`config.mk`:
```
export PLATFORM = asap7
export DESIGN_NAME = rq_poly_add_seq
export DESIGN_NICKNAME = d
export VERILOG_FILES = /design/src/rtl/rq_poly_add_seq.sv
export SDC_FILE = /design/constraint.sdc
export NUM_CORES = 1
export LEC_CHECK = 0
export BUFFER_PORTS_ARGS = -buffer_cell BUFx2_ASAP7_75t_R
export CAP_MARGIN = 20
export CELL_PAD_IN_SITES_DETAIL_PLACEMENT = 0
export CELL_PAD_IN_SITES_GLOBAL_PLACEMENT = 1
export CORE_MARGIN = 1.5
export CORE_UTILIZATION = 40
export CORNER = WC
export DETAILED_ROUTE_END_ITERATION = 10
export PLACE_DENSITY = 0.78
export SYNTH_ARGS = -nofsm -noshare
export SYNTH_HDL_FRONTEND = slang
export SYNTH_SLANG_ARGS = --single-unit
```
`constraint.sdc`:
```
# times in ps, capacitances in fF
create_clock -name clk_i -period 1050 [get_ports clk_i]
set_input_delay 105 -clock clk_i [delete_from_list [all_inputs] [get_ports clk_i]]
set_output_delay 105 -clock clk_i [all_outputs]
set_load 1 [all_outputs]
```
`src/rtl/rq_poly_add_seq.sv`:
```
// Rq coefficient adder (n=701, q=2^13): one pair per handshake through a 4-bit ripple chain.
// Define RQ_POLY_SUB_EN to add a sub_i port that selects (a-b) mod q for a whole frame.
//
// state   | meaning
// S_IDLE  | waiting for start_i, no pairs accepted
// S_RUN   | accepting pairs until coefficient N-1 is taken
// S_DRAIN | all pairs taken, waiting for the last result to be handed off

module adder4bit (
  input  logic [3:0] a_i,
  input  logic [3:0] b_i,
  input  logic       cin_i,
  output logic [3:0] s_o,
  output logic       cout_o
);
  assign {cout_o, s_o} = {1'b0, a_i} + {1'b0, b_i} + {4'b0000, cin_i};
endmodule

module rq_poly_add_seq #(
  parameter int N      = 701,
  parameter int Q_BITS = 13,
  parameter int IDX_W  = 10
) (
  input  logic              clk_i,
  input  logic              rst_i,
  input  logic              start_i,
`ifdef RQ_POLY_SUB_EN
  input  logic              sub_i,
`endif
  output logic              busy_o,
  output logic              done_o,
  input  logic              in_valid_i,
  output logic              in_ready_o,
  input  logic [Q_BITS-1:0] in_a_i,
  input  logic [Q_BITS-1:0] in_b_i,
  output logic              out_valid_o,
  input  logic              out_ready_i,
  output logic [Q_BITS-1:0] out_c_o,
  output logic [IDX_W-1:0]  out_idx_o,
  output logic              out_last_o
);

  localparam int NCHUNK = (Q_BITS + 3) / 4;
  localparam int PAD_W  = NCHUNK * 4;
  localparam logic [IDX_W-1:0] LAST_IDX = IDX_W'(N - 1);

  typedef enum logic [1:0] {S_IDLE, S_RUN, S_DRAIN} state_t;

  state_t state_q, state_d;

  logic [IDX_W-1:0]  idx_q, idx_d;
  logic [Q_BITS-1:0] out_c_q, out_c_d;
  logic [IDX_W-1:0]  out_idx_q, out_idx_d;
  logic              out_last_q, out_last_d;
  logic              out_valid_q, out_valid_d;
  logic              done_q, done_d;
  logic              sub_q;

  logic accept;
  logic out_hs;
  logic start_ok;
  logic idx_at_last;

  // ---------------- datapath: ripple of 4-bit adders ----------------
  logic [PAD_W-1:0]  a_ext, b_ext, sum_full;
  logic [NCHUNK:0]   carry;
  logic [Q_BITS-1:0] sum;
  logic [PAD_W:0]    unused_sum_hi;

  assign a_ext    = PAD_W'(in_a_i);
  // Subtraction is a + ~b + 1 over the padded width; truncation keeps it mod q.
  assign b_ext    = sub_q ? ~PAD_W'(in_b_i) : PAD_W'(in_b_i);
  assign carry[0] = sub_q;

  for (genvar g = 0; g < NCHUNK; g++) begin : g_chain
    adder4bit u_add (
      .a_i    (a_ext[4*g +: 4]),
      .b_i    (b_ext[4*g +: 4]),
      .cin_i  (carry[g]),
      .s_o    (sum_full[4*g +: 4]),
      .cout_o (carry[g+1])
    );
  end

  assign sum           = sum_full[Q_BITS-1:0];
  assign unused_sum_hi = {carry[NCHUNK], sum_full};

  // ---------------- handshake terms ----------------
  assign idx_at_last = (idx_q == LAST_IDX);
  assign start_ok    = (state_q == S_IDLE) && start_i;
  assign accept      = in_valid_i && in_ready_o;
  assign out_hs      = out_valid_q && out_ready_i;

  // ---------------- FSM: state register ----------------
  always_ff @(posedge clk_i or posedge rst_i) begin
    if (rst_i) begin
      state_q <= S_IDLE;
    end else begin
      state_q <= state_d;
    end
  end

  // ---------------- FSM: next state ----------------
  always_comb begin
    state_d = state_q;
    case (state_q)
      S_IDLE: begin
        if (start_i) state_d = S_RUN;
      end
      S_RUN: begin
        if (accept && idx_at_last) state_d = S_DRAIN;
      end
      S_DRAIN: begin
        if (out_hs && out_last_q) state_d = S_IDLE;
      end
      default: state_d = S_IDLE;
    endcase
  end

  // ---------------- FSM: outputs ----------------
  always_comb begin
    busy_o     = 1'b0;
    in_ready_o = 1'b0;
    case (state_q)
      S_RUN: begin
        busy_o     = 1'b1;
        in_ready_o = !out_valid_q || out_ready_i;
      end
      S_DRAIN: begin
        busy_o = 1'b1;
      end
      default: begin
        busy_o     = 1'b0;
        in_ready_o = 1'b0;
      end
    endcase
  end

  // ---------------- index and output register ----------------
  always_comb begin
    idx_d       = idx_q;
    out_c_d     = out_c_q;
    out_idx_d   = out_idx_q;
    out_last_d  = out_last_q;
    out_valid_d = out_valid_q;
    done_d      = (state_q == S_DRAIN) && out_hs && out_last_q;

    if (start_ok) begin
      idx_d = '0;
    end

    if (accept) begin
      out_c_d     = sum;
      out_idx_d   = idx_q;
      out_last_d  = idx_at_last;
      out_valid_d = 1'b1;
      if (!idx_at_last) idx_d = idx_q + IDX_W'(1);
    end else if (out_hs) begin
      out_valid_d = 1'b0;
    end
  end

  always_ff @(posedge clk_i or posedge rst_i) begin
    if (rst_i) begin
      idx_q       <= '0;
      out_c_q     <= '0;
      out_idx_q   <= '0;
      out_last_q  <= 1'b0;
      out_valid_q <= 1'b0;
      done_q      <= 1'b0;
    end else begin
      idx_q       <= idx_d;
      out_c_q     <= out_c_d;
      out_idx_q   <= out_idx_d;
      out_last_q  <= out_last_d;
      out_valid_q <= out_valid_d;
      done_q      <= done_d;
    end
  end

`ifdef RQ_POLY_SUB_EN
  // Operation is frozen for the frame at the accepted start.
  always_ff @(posedge clk_i or posedge rst_i) begin
    if (rst_i) begin
      sub_q <= 1'b0;
    end else if (start_ok) begin
      sub_q <= sub_i;
    end
  end
`else
  assign sub_q = 1'b0;
`endif

  assign out_c_o     = out_c_q;
  assign out_idx_o   = out_idx_q;
  assign out_last_o  = out_last_q;
  assign out_valid_o = out_valid_q;
  assign done_o      = done_q;

endmodule

```
==> out/qor.yml, run 1 <==
route:
  route.vias.total: 2107
  drt_wl_total_um: 554
  drc: 0
  post_drt_wl_per_cell_um: 1.44
  drtPass1Iterations: 2
  detail_route.vias_per_cell: 5.49
  postRouteAntennaNets: 0
  dr.first_iter.drc_count: 35
global_routing:
  groute.usage.overall_pct: 5.05
  global_route_total_overflow: 0
  grt_pass1_wl_um: 904
  grt_pass1_vias: 2089
  grt_max_degree: 35
clock_network:
  clock_tree.htree_level_count: 2
  cts_root_buffer: "BUFx2_ASAP7_75t_R"
  clk_pin_slew_ps: 52
  cts-root-to-sink-buffers: 2
  holdBufCountCts: 0
  cts_inserted_buffers: 5
  cts_setup_buffers: 0
  tritoncts: "built"
  clk-insertion-delay-late_ps: 79
  cts.sink_count: 38
  cts_repair_resize_count: 0
setup_path:
  worstRegToRegCells: 5
  critPathMaxStageDelay_ps: 56
  r2r_slack_ps: 497
  kind_of_cell_adding_the_most_delay_to_the_critical_path: "adder cells"
  critical-path-top-cell-by-count: "FAx1_ASAP7_75t_R"
  cp_data_arrival_time_ps: 890
  critPathCaptureType: "flip-flop"
  worst_ep_required_time_ps: 1125
  crit_buf_inv: 5
  crit_type: "input pin to flip-flop"
  worst-path-stages: 20
  slowest_stage: "FAx1_ASAP7_75t_R"
  critical_path.max_fanout: 2
  critPathLaunchType: "input pin"
  path_cells: "BUFx2 > AND2x2 > FAx1 > INVx1 > MAJx2 > MAJx2 > FAx1 > INVx1 > FAx1 > INVx1 > MAJx2 > MAJx2 > FAx1 > INVx1 > FAx1 > FAx1 > XNOR2x2 > XNOR2x2 > AND2x2 > AO21x1"
sta:
  fmaxAchievable_ghz: 1.23
  finalHoldWorstSlack_ps: 21.4
  rsz0062_at_grt: "no"
  setup-tns-final_ps: 0
  layout_worst_path_cycle_share_pct: 77.6
  final_max_slew_viol_count: 0
  tightest_slew_ps: 237
  worst_clock_skew_ps: 7.89
  relSlewSlack_pct: 25.8
  timing.final.crit_period_ps: 814
  timing_hold_violations_final: 0
  report.final.setup_viol: 0
floorplanning:
  die_height_um: 11.8
  design.die.area_um2: 140
  die-width_um: 11.8
  starting_utilization_of_the_core_area_pct: 41.1
  placeableCoreArea_um2: 76.0
  placement_rows: 32
  io_pins: 59
logic_synthesis:
  synthCells: 224
  synth_async_sr_flop_share_pct: 100
  synth_top_area_share_pct: 46.1
  post-synth-top-area-cell: "DFFASRHQNx1_ASAP7_75t_R"
  synth-seq-cells: 38
  synth.top_cells.by_count: "50 x INVx1_ASAP7_75t_R, 38 x DFFASRHQNx1_ASAP7_75t_R, 21 x OA21x2_ASAP7_75t_R"
  synth-seq-area-share_pct: 46.1
  synthesized_area_per_cell_um2: 0.139
  synthMostInstantiatedCell: "INVx1_ASAP7_75t_R"
  netlist-cell-type-count: 27
  netlist_area_um2: 31.2
  netlist_top_cells_area: "DFFASRHQNx1_ASAP7_75t_R 46%, INVx1_ASAP7_75t_R 7.0%, OA21x2_ASAP7_75t_R 6.9%"
  synthesis.yosys.warnings: 1
  dominantRegCellSynth: "DFFASRHQNx1_ASAP7_75t_R"
layout:
  fill_cells: 464
  final_cell_area_um2: 39.2
  layout-drive-gt1-share_pct: 39.4
  area.growth.synth_to_final_pct: 25.5
  antennaDiodeCount: 0
  finish.net_count: 358
run_status:
  run_status: "finished clean"
pwr:
  report.power.total_uw: 134
  cellPowerDensity_nw_per_um2: 3410
  vdd.ir_drop.worst_v: 0.000833
  leakage_nw: 345
run:
  drv_cap: 0
placement:
  finalWeightedCongestion: 0.530
  post-dp-hpwl_um: 432
  io_buffers: 58
  placed_cell_area_um2: 38.4
worst_hold_path:
  classification_of_the_worst_slack_hold_path: "input pin to asynchronous set/reset pin"
==> cells in the final DEF (no fill, tap or decap) <==
cell	netlist	final
OR2x2_ASAP7_75t_R	7	7
NAND2x1_ASAP7_75t_R	20	20
XOR2x2_ASAP7_75t_R	2	2
AO21x2_ASAP7_75t_R	1	1
AND4x1_ASAP7_75t_R	1	1
AND2x2_ASAP7_75t_R	7	7
BUFx10_ASAP7_75t_R	0	1
AND3x1_ASAP7_75t_R	4	4
NOR2x1_ASAP7_75t_R	7	7
AOI211x1_ASAP7_75t_R	1	1
BUFx2_ASAP7_75t_R	8	65
INVx2_ASAP7_75t_R	0	1
OR5x1_ASAP7_75t_R	2	2
DFFASRHQNx1_ASAP7_75t_R	38	38
INVx4_ASAP7_75t_R	0	1
OR4x1_ASAP7_75t_R	2	2
FAx1_ASAP7_75t_R	8	8
INVx1_ASAP7_75t_R	50	49
OR3x1_ASAP7_75t_R	8	8
MAJx2_ASAP7_75t_R	5	5
OA31x2_ASAP7_75t_R	1	1
TIEHIx1_ASAP7_75t_R	1	38
OA21x2_ASAP7_75t_R	21	21
AOI21x1_ASAP7_75t_R	2	2
XNOR2x2_ASAP7_75t_R	7	7
AO21x1_ASAP7_75t_R	9	9
OAI21x1_ASAP7_75t_R	5	5
OA22x2_ASAP7_75t_R	1	1
BUFx8_ASAP7_75t_R	0	1
OA211x2_ASAP7_75t_R	5	5
==> final timing paths <==
path                        startpoint           to
setup / recovery             in_a_i[0]  out_c_o[11]
hold / removal                   rst_i   out_c_o[6]
setup reg to reg            state_q[0]     idx_q[0]
hold reg to reg             out_last_o   out_last_o
max in group asynchronous        rst_i  out_valid_o
min in group clk_i         out_ready_i  out_valid_o
==> routing by layer <==
metal  wire length, µm  vias up  track usage [%]
M7                   0        -                0
M6                   0        0                0
M5                  62        0             3.31
M4                  41       50             1.62
M3                 241      104             9.22
M2                 209     1123             10.9
M1                   -      830                -
==> state kept, by name, summed over array words and instances, names as in the netlist <==
| signal | cells |
|---|---|
| out_c_o | 13 |
| out_valid_o | 1 |
| state_q | 2 |
| done_o | 1 |
| out_idx_o | 10 |
| idx_q | 10 |
| out_last_o | 1 |
==> worst reg2reg max path, stage delays in order, from the launching register on <==
cell and delay [ps]:
DFFASRHQNx1_ASAP7_75t_R 132, INVx1_ASAP7_75t_R 45, AND4x1_ASAP7_75t_R 129, BUFx2_ASAP7_75t_R 133, OA21x2_ASAP7_75t_R 61, AO21x1_ASAP7_75t_R 29
==> power breakdown <==
part / total (mW) / internal [mW] / switching [mW]
combinational: 0.0576 / 0.0311 / 0.0262
sequential: 0.0553 / 0.0482 / 0.00696
clock: 0.0209 / 0.00983 / 0.0111
==> kinds of logic (layout without fill, tap and decap cells) <==
family / Yosys count / count (layout) / synth area share (%)
AOI/OAI and AO/OA: 46 / 46 / 15.9
xor gates and xnor gates: 9 / 9 / 4.62
adders and majority gates: 13 / 13 / 7.33
buffers and inverters: 59 / 118 / 9.33
DFF: 38 / 38 / 46.1
other: 1 / 38 / 0.140
and+or+nand+nor: 58 / 58 / 16.6
==> metrics by stage <==
step / worst slack [ps] / util, % / std cells
global route: 210 / 51.6 / 384
global placement: 146 / 50.5 / 376
detailed placement: 143 / 50.5 / 376
CTS: 232 / 51.6 / 384
finish: 236 / 51.6 / 384
floorplan: 207 / - / 261
==> layout make-up <==
class | instances | area (µm²) | share of cell area [%]
Clock buffer | 7 | 0.744 | 1.90
Clock inverter | 1 | 0.0875 | 0.223
Inverter | 50 | 2.20 | 5.61
Multi-Input combinational cell | 126 | 13.9 | 35.4
Sequential cell | 38 | 14.4 | 36.7
Tap cell | 64 | 1.87 | 4.76
Tie cell | 38 | 1.66 | 4.24
Timing Repair Buffer | 60 | 4.37 | 11.2
Note: power is estimated with default switching activity, not from simulation.
==> run 2: changes to the inputs <==
CORE_UTILIZATION = 38   (was 40)
clock period = 670 ps   (was 1050 ps; I/O delays follow)
==> run 2 against run 1 <==
Compared with the run above:
- the run now ends with setup timing unresolved
- die area up 3.9%
- sequential power up 57%
- design area up 2.8%
- via count up 3.5%
- routed wire length up 7.0%
- utilization down 1.4 points
- largest cell class unchanged
- global-route usage up 0.097 points
- cell count up 3.1%
- combinational power up 60%
==> out/qor.yml, run 2 (synthesis results as in run 1) <==
layout:
  finished_layout_cells: 396
  final_common_cell: "BUFx2_ASAP7_75t_R"
  fill_cells: 451
  layout-drive-gt1-share_pct: 41.5
  largest_reg_flops: 13
  finish.net_count: 368
  antennaDiodeCount: 0
  layout_common_cells: "74 x BUFx2_ASAP7_75t_R, 48 x INVx1_ASAP7_75t_R, 38 x DFFASRHQNx1_ASAP7_75t_R, 38 x TIEHIx1_ASAP7_75t_R, 21 x OA21x2_ASAP7_75t_R"
  area.growth.synth_to_final_pct: 29.1
  multi_input_comb_area_um2: 13.9
  seq_area_um2: 14.4
global_routing:
  grt_pass1_vias: 2111
  grt_pass1_wl_um: 991
  grt_use_m3_pct: 10.1
  grt.m4_usage_pct: 1.95
  layer_with_the_highest_usage_after_global_routing: "M2"
  global_route_total_overflow: 0
  grt_util_m2_pct: 11.0
  groute.usage.overall_pct: 5.15
  grt_max_degree: 39
pwr:
  cellPowerDensity_nw_per_um2: 5240
  report.power.total_uw: 211
  leakage_nw: 363
  vdd.ir_drop.worst_v: 0.00109
clock_network:
  clk_pin_slew_ps: 51
  cts_inserted_buffers: 5
  clk-insertion-delay-late_ps: 79
  holdBufCountCts: 0
  cts-root-to-sink-buffers: 2
  tritoncts: "built"
  clock_tree.htree_level_count: 2
  cts.sink_count: 38
  cts_root_buffer: "BUFx2_ASAP7_75t_R"
setup_path:
  worst_setup_path_startpoint: "in_a_i[0]"
  critPathLaunchType: "input pin"
  crit_type: "input pin to flip-flop"
  worst_ep_required_time_ps: 743
  critPathCaptureType: "flip-flop"
  critical_path.max_fanout: 2
  cp_data_arrival_time_ps: 796
  r2r-start: "idx_q[0]"
sta:
  relSlewSlack_pct: 19.5
  rsz0062_at_grt: "yes"
  layout_setup_ws_ps: -53.0
  tightest_slew_ps: 258
  worst_clock_skew_ps: 8.00
  fmaxAchievable_ghz: 1.38
  layout_worst_path_cycle_share_pct: 108
  timing.final.crit_period_ps: 723
  timing_hold_violations_final: 0
  report.final.setup_viol: 3
  setup-tns-final_ps: -89.7
  finalHoldWorstSlack_ps: 25.8
  final_max_slew_viol_count: 0
route:
  drc: 0
  drt_wl_total_um: 593
  detail_route.vias_per_cell: 5.51
  post_drt_wl_per_cell_um: 1.50
  drtPass1Iterations: 3
  dr.first_iter.drc_count: 59
  postRouteAntennaNets: 0
  route.vias.total: 2180
placement:
  post-dp-hpwl_um: 460
  placedCellCount: 387
  finalWeightedCongestion: 0.499
  io_buffers: 58
worst_hold_path:
  classification_of_the_worst_slack_hold_path: "input pin to flip-flop"
  holdCritStartpoint: "out_ready_i"
floorplanning:
  die_height_um: 12.1
  die-width_um: 12.1
  placeableCoreArea_um2: 80.4
  io_pins: 59
  placement_rows: 33
  design.die.area_um2: 146
  starting_utilization_of_the_core_area_pct: 38.9
run:
  drv_cap: 0
run_status:
  failed_checks: "setup timing"
  run_status: "complete, but fails checks"
run 2: area by class of cell:
class | instances | area share, %
Tie cell | 38 | 4.12
Sequential cell | 38 | 35.7
Multi-Input combinational cell | 126 | 34.6
Clock buffer | 8 | 2.02
Timing Repair Buffer | 70 | 13.3
Inverter | 50 | 5.50
Tap cell | 66 | 4.77
run 2: metrics by stage:
stage	setup WS [ps]	area (µm²)	util, %
after floorplan	-129	32.9	-
after global placement	-150	39.2	48.7
after detailed placement	-155	39.2	48.7
after CTS	-62.6	40.3	50.1
after global routing	-75.3	40.3	50.2
final	-53.0	40.3	50.2
run 2: worst max-delay path: stages:
cell and delay [ps]:
BUFx12f_ASAP7_75t_R 20, AND2x4_ASAP7_75t_R 29, FAx1_ASAP7_75t_R 37, INVx1_ASAP7_75t_R 25, MAJx2_ASAP7_75t_R 46, MAJx2_ASAP7_75t_R 45, FAx1_ASAP7_75t_R 31, INVx1_ASAP7_75t_R 27
FAx1_ASAP7_75t_R 41, INVx1_ASAP7_75t_R 21, MAJx2_ASAP7_75t_R 42, MAJx2_ASAP7_75t_R 45, FAx1_ASAP7_75t_R 31, INVx1_ASAP7_75t_R 26, FAx1_ASAP7_75t_R 52, FAx1_ASAP7_75t_R 45
XNOR2x2_ASAP7_75t_R 53, XNOR2x2_ASAP7_75t_R 52, AND2x2_ASAP7_75t_R 29, AO21x1_ASAP7_75t_R 33
run 2: metal layers:
metal | up-vias | share of wire (%) | routed length, µm
M5 | 0 | 6.6 | 39
M2 | 1188 | 38 | 226
M4 | 39 | 8.1 | 48
M7 | - | 0 | 0
M3 | 103 | 47 | 279
M6 | 0 | 0 | 0
M1 | 850 | - | -
run 2: path summary, 6_finish.rpt:
kind | endpoint | slack (ps) | cells after the start
setup / recovery | out_c_o[11] | -53 | 20
hold / removal | out_valid_o | 26 | 3
setup reg to reg | idx_q[3] | 215 | 4
max in group asynchronous | out_idx_o[6] | 565 | 2
hold reg to reg | out_last_o | 89 | 1
min in group asynchronous | out_c_o[6] | 40 | 2
run 2: repair_timing:
item | CTS | global route
setup buffers | 0 | 2
gates resized for setup | 9 | 0
gates cloned | 0 | 0
pin swaps | 2 | 3
endpoints found under the setup margin | 3 | 3
run 2: power breakdown:
group	internal (mW)	leakage (nW)	switching, mW
logic	0.0500	261	0.0417
registers	0.0756	88.6	0.0110
clock network	0.0159	13.2	0.0167
==> run 3: changes to the inputs <==
CORE_UTILIZATION = 39   (was 38)
PLACE_DENSITY = 0.79   (was 0.78)
SYNTH_HIERARCHICAL = 1   (was unset)
SYNTH_MINIMUM_KEEP_SIZE = 0   (was unset)
==> run 3 against run 2 <==
Compared with the run above:
- the flow still finishes with violations (setup timing)
- via count increased by 7.3%
- setup slack lost 84 ps
- highest routed layer unchanged
- worst hold slack lost 12 ps
- critical path type unchanged
- first-iteration DRC count down 42%
- combinational power is 29% lower
- largest cell class is now multi-input gates
- sequential cell count did not move
- global-route usage is essentially flat
- power is 23% lower
- synthesized cell count increased by 10%
==> out/qor.yml, run 3 <==
layout:
  largest_reg_flops: 13
  layout_common_cells: "76 x BUFx2_ASAP7_75t_R, 53 x INVx1_ASAP7_75t_R, 38 x DFFASRHQNx1_ASAP7_75t_R, 38 x TIEHIx1_ASAP7_75t_R, 26 x OA21x2_ASAP7_75t_R"
  fill_cells: 485
  antennaDiodeCount: 0
  layout-drive-gt1-share_pct: 44.9
  area.growth.synth_to_final_pct: 27.1
  finish.net_count: 395
  seq_area_um2: 14.4
  final_cell_area_um2: 42.4
  multi_input_comb_area_um2: 15.5
  finished_layout_cells: 422
  final_common_cell: "BUFx2_ASAP7_75t_R"
floorplanning:
  placement_rows: 33
  design.die.area_um2: 150
  placeableCoreArea_um2: 82.3
  starting_utilization_of_the_core_area_pct: 40.5
  die_height_um: 12.2
  die-width_um: 12.2
  io_pins: 59
placement:
  post-dp-hpwl_um: 472
  io_buffers: 58
  placedCellCount: 414
  placed_cell_area_um2: 41.5
  pre_cts_ws_ps: -248
  finalWeightedCongestion: 0.530
clock_network:
  cts.sink_count: 38
  cts_root_buffer: "BUFx2_ASAP7_75t_R"
  clk_pin_slew_ps: 50
  tritoncts: "built"
  cts_inserted_buffers: 5
  holdBufCountCts: 0
  clk-insertion-delay-late_ps: 76
  cts-root-to-sink-buffers: 2
  clock_tree.htree_level_count: 2
setup_path:
  critical_path.max_fanout: 2
  r2r-start: "state_q[0]"
  cp_data_arrival_time_ps: 856
  worst_setup_path_startpoint: "in_a_i[0]"
  critPathCaptureType: "flip-flop"
  crit_type: "input pin to flip-flop"
  critPathLaunchType: "input pin"
  worst_ep_required_time_ps: 719
  regToRegEndpoint: "idx_q[1]"
  worstRegToRegCells: 6
  r2r_slack_ps: 173
route:
  wl_m2_um: 232
  drtPass1Iterations: 2
  m4WireLength_um: 66
  wl_m3_um: 286
  drt_wl_total_um: 608
  dr.first_iter.drc_count: 34
  route.vias.total: 2340
  post_drt_wl_per_cell_um: 1.44
  detail_route.vias_per_cell: 5.55
  postRouteAntennaNets: 0
  drc: 0
run:
  drv_cap: 0
logic_synthesis:
  synthesized_area_per_cell_um2: 0.135
  netlist_area_um2: 33.3
  synthesis.yosys.warnings: 36
  synthCells: 247
global_routing:
  grt_max_degree: 39
  grt_pass1_wl_mm: 1.02
  grt_use_m3_pct: 9.94
  groute.usage.overall_pct: 5.17
  grt.m4_usage_pct: 3.16
  global_route_total_overflow: 0
  layer_with_the_highest_usage_after_global_routing: "M2"
  grt_util_m2_pct: 10.9
  grt_pass1_vias: 2262
worst_hold_path:
  min_delay_path_depth: 2
  timing.hold.worst_endpoint: "done_o"
  classification_of_the_worst_slack_hold_path: "input pin to flip-flop"
  holdCritStartpoint: "out_ready_i"
sta:
  tightest_slew_ps: 261
  timing_hold_violations_final: 0
  layout_worst_path_cycle_share_pct: 121
  layout_setup_ws_ps: -137
  worst_clock_skew_ps: 6.51
  setup-tns-final_ps: -292
  relSlewSlack_pct: 18.4
  fmaxAchievable_ghz: 1.24
  timing.final.crit_period_ps: 807
  report.final.setup_viol: 4
  final_max_slew_viol_count: 0
  rsz0062_at_grt: "yes"
pwr:
  leakage_nw: 386
  report.power.total_uw: 163
  vdd.ir_drop.worst_v: 0.00101
  cellPowerDensity_nw_per_um2: 3860
run_status:
  failed_checks: "setup timing"
  run_status: "complete, but fails checks"
run 3: power breakdown:
group,switching [mW],leakage [nW],internal [mW]
clock,0.0159,8.02,0.00992
sequential,0.0102,91.2,0.0622
combinational,0.0282,286,0.0366
run 3: critical path, cell delays in order:
cell and delay (ps):
BUFx12f_ASAP7_75t_R 20, FAx1_ASAP7_75t_R 45, INVx3_ASAP7_75t_R 22, FAx1_ASAP7_75t_R 39
INVx1_ASAP7_75t_R 21, MAJx2_ASAP7_75t_R 41, MAJx2_ASAP7_75t_R 42, FAx1_ASAP7_75t_R 46
INVx3_ASAP7_75t_R 23, FAx1_ASAP7_75t_R 39, INVx1_ASAP7_75t_R 20, MAJx2_ASAP7_75t_R 40
MAJx2_ASAP7_75t_R 42, FAx1_ASAP7_75t_R 45, INVx3_ASAP7_75t_R 22, FAx1_ASAP7_75t_R 40
INVx1_ASAP7_75t_R 21, MAJx2_ASAP7_75t_R 41, MAJx2_ASAP7_75t_R 42, FAx1_ASAP7_75t_R 57
INVx1_ASAP7_75t_R 19, OR2x2_ASAP7_75t_R 28, OA21x2_ASAP7_75t_R 31
run 3: what timing repair did:
| action | CTS | global route |
|---|---|---|
| pin swaps | 9 | 0 |
| endpoints found under the setup margin | 4 | 4 |
| gates resized for setup | 7 | 0 |
| setup buffers | 3 | 0 |
| cloned | 0 | 0 |
run 3: worst max-delay path by stage:
stage	slack (ps)	cells after the start	endpoint
after floorplan	-212	22	out_c_o[12]
after global placement	-243	23	out_c_o[12]
after detailed placement	-248	23	out_c_o[12]
after CTS	-135	23	out_c_o[12]
after global routing	-171	23	out_c_o[12]
final	-137	23	out_c_o[12]
run 3: cell type report:
class / instances / area share, %
flip-flops and latches: 38 / 34.0
inverters: 57 / 6.12
well taps: 66 / 4.54
tie cells: 39 / 4.02
multi-input cells: 141 / 36.5
repair buffers: 75 / 13.5
clock buffers: 6 / 1.27
run 3: stage by stage:
step,utilization (%),hold WS [ps]
after global routing,51.5,8.15
after global placement,50.4,83.1
after floorplan,-,70.2
final,51.5,14.0
after detailed placement,50.4,84.1
after CTS,51.5,11.1
run 3: metal layers:
metal	vias up	part of all wire [%]
M5	0	3.6
M6	0	0
M2	1267	38
M1	924	-
M4	28	11
M7	-	0
M3	121	47
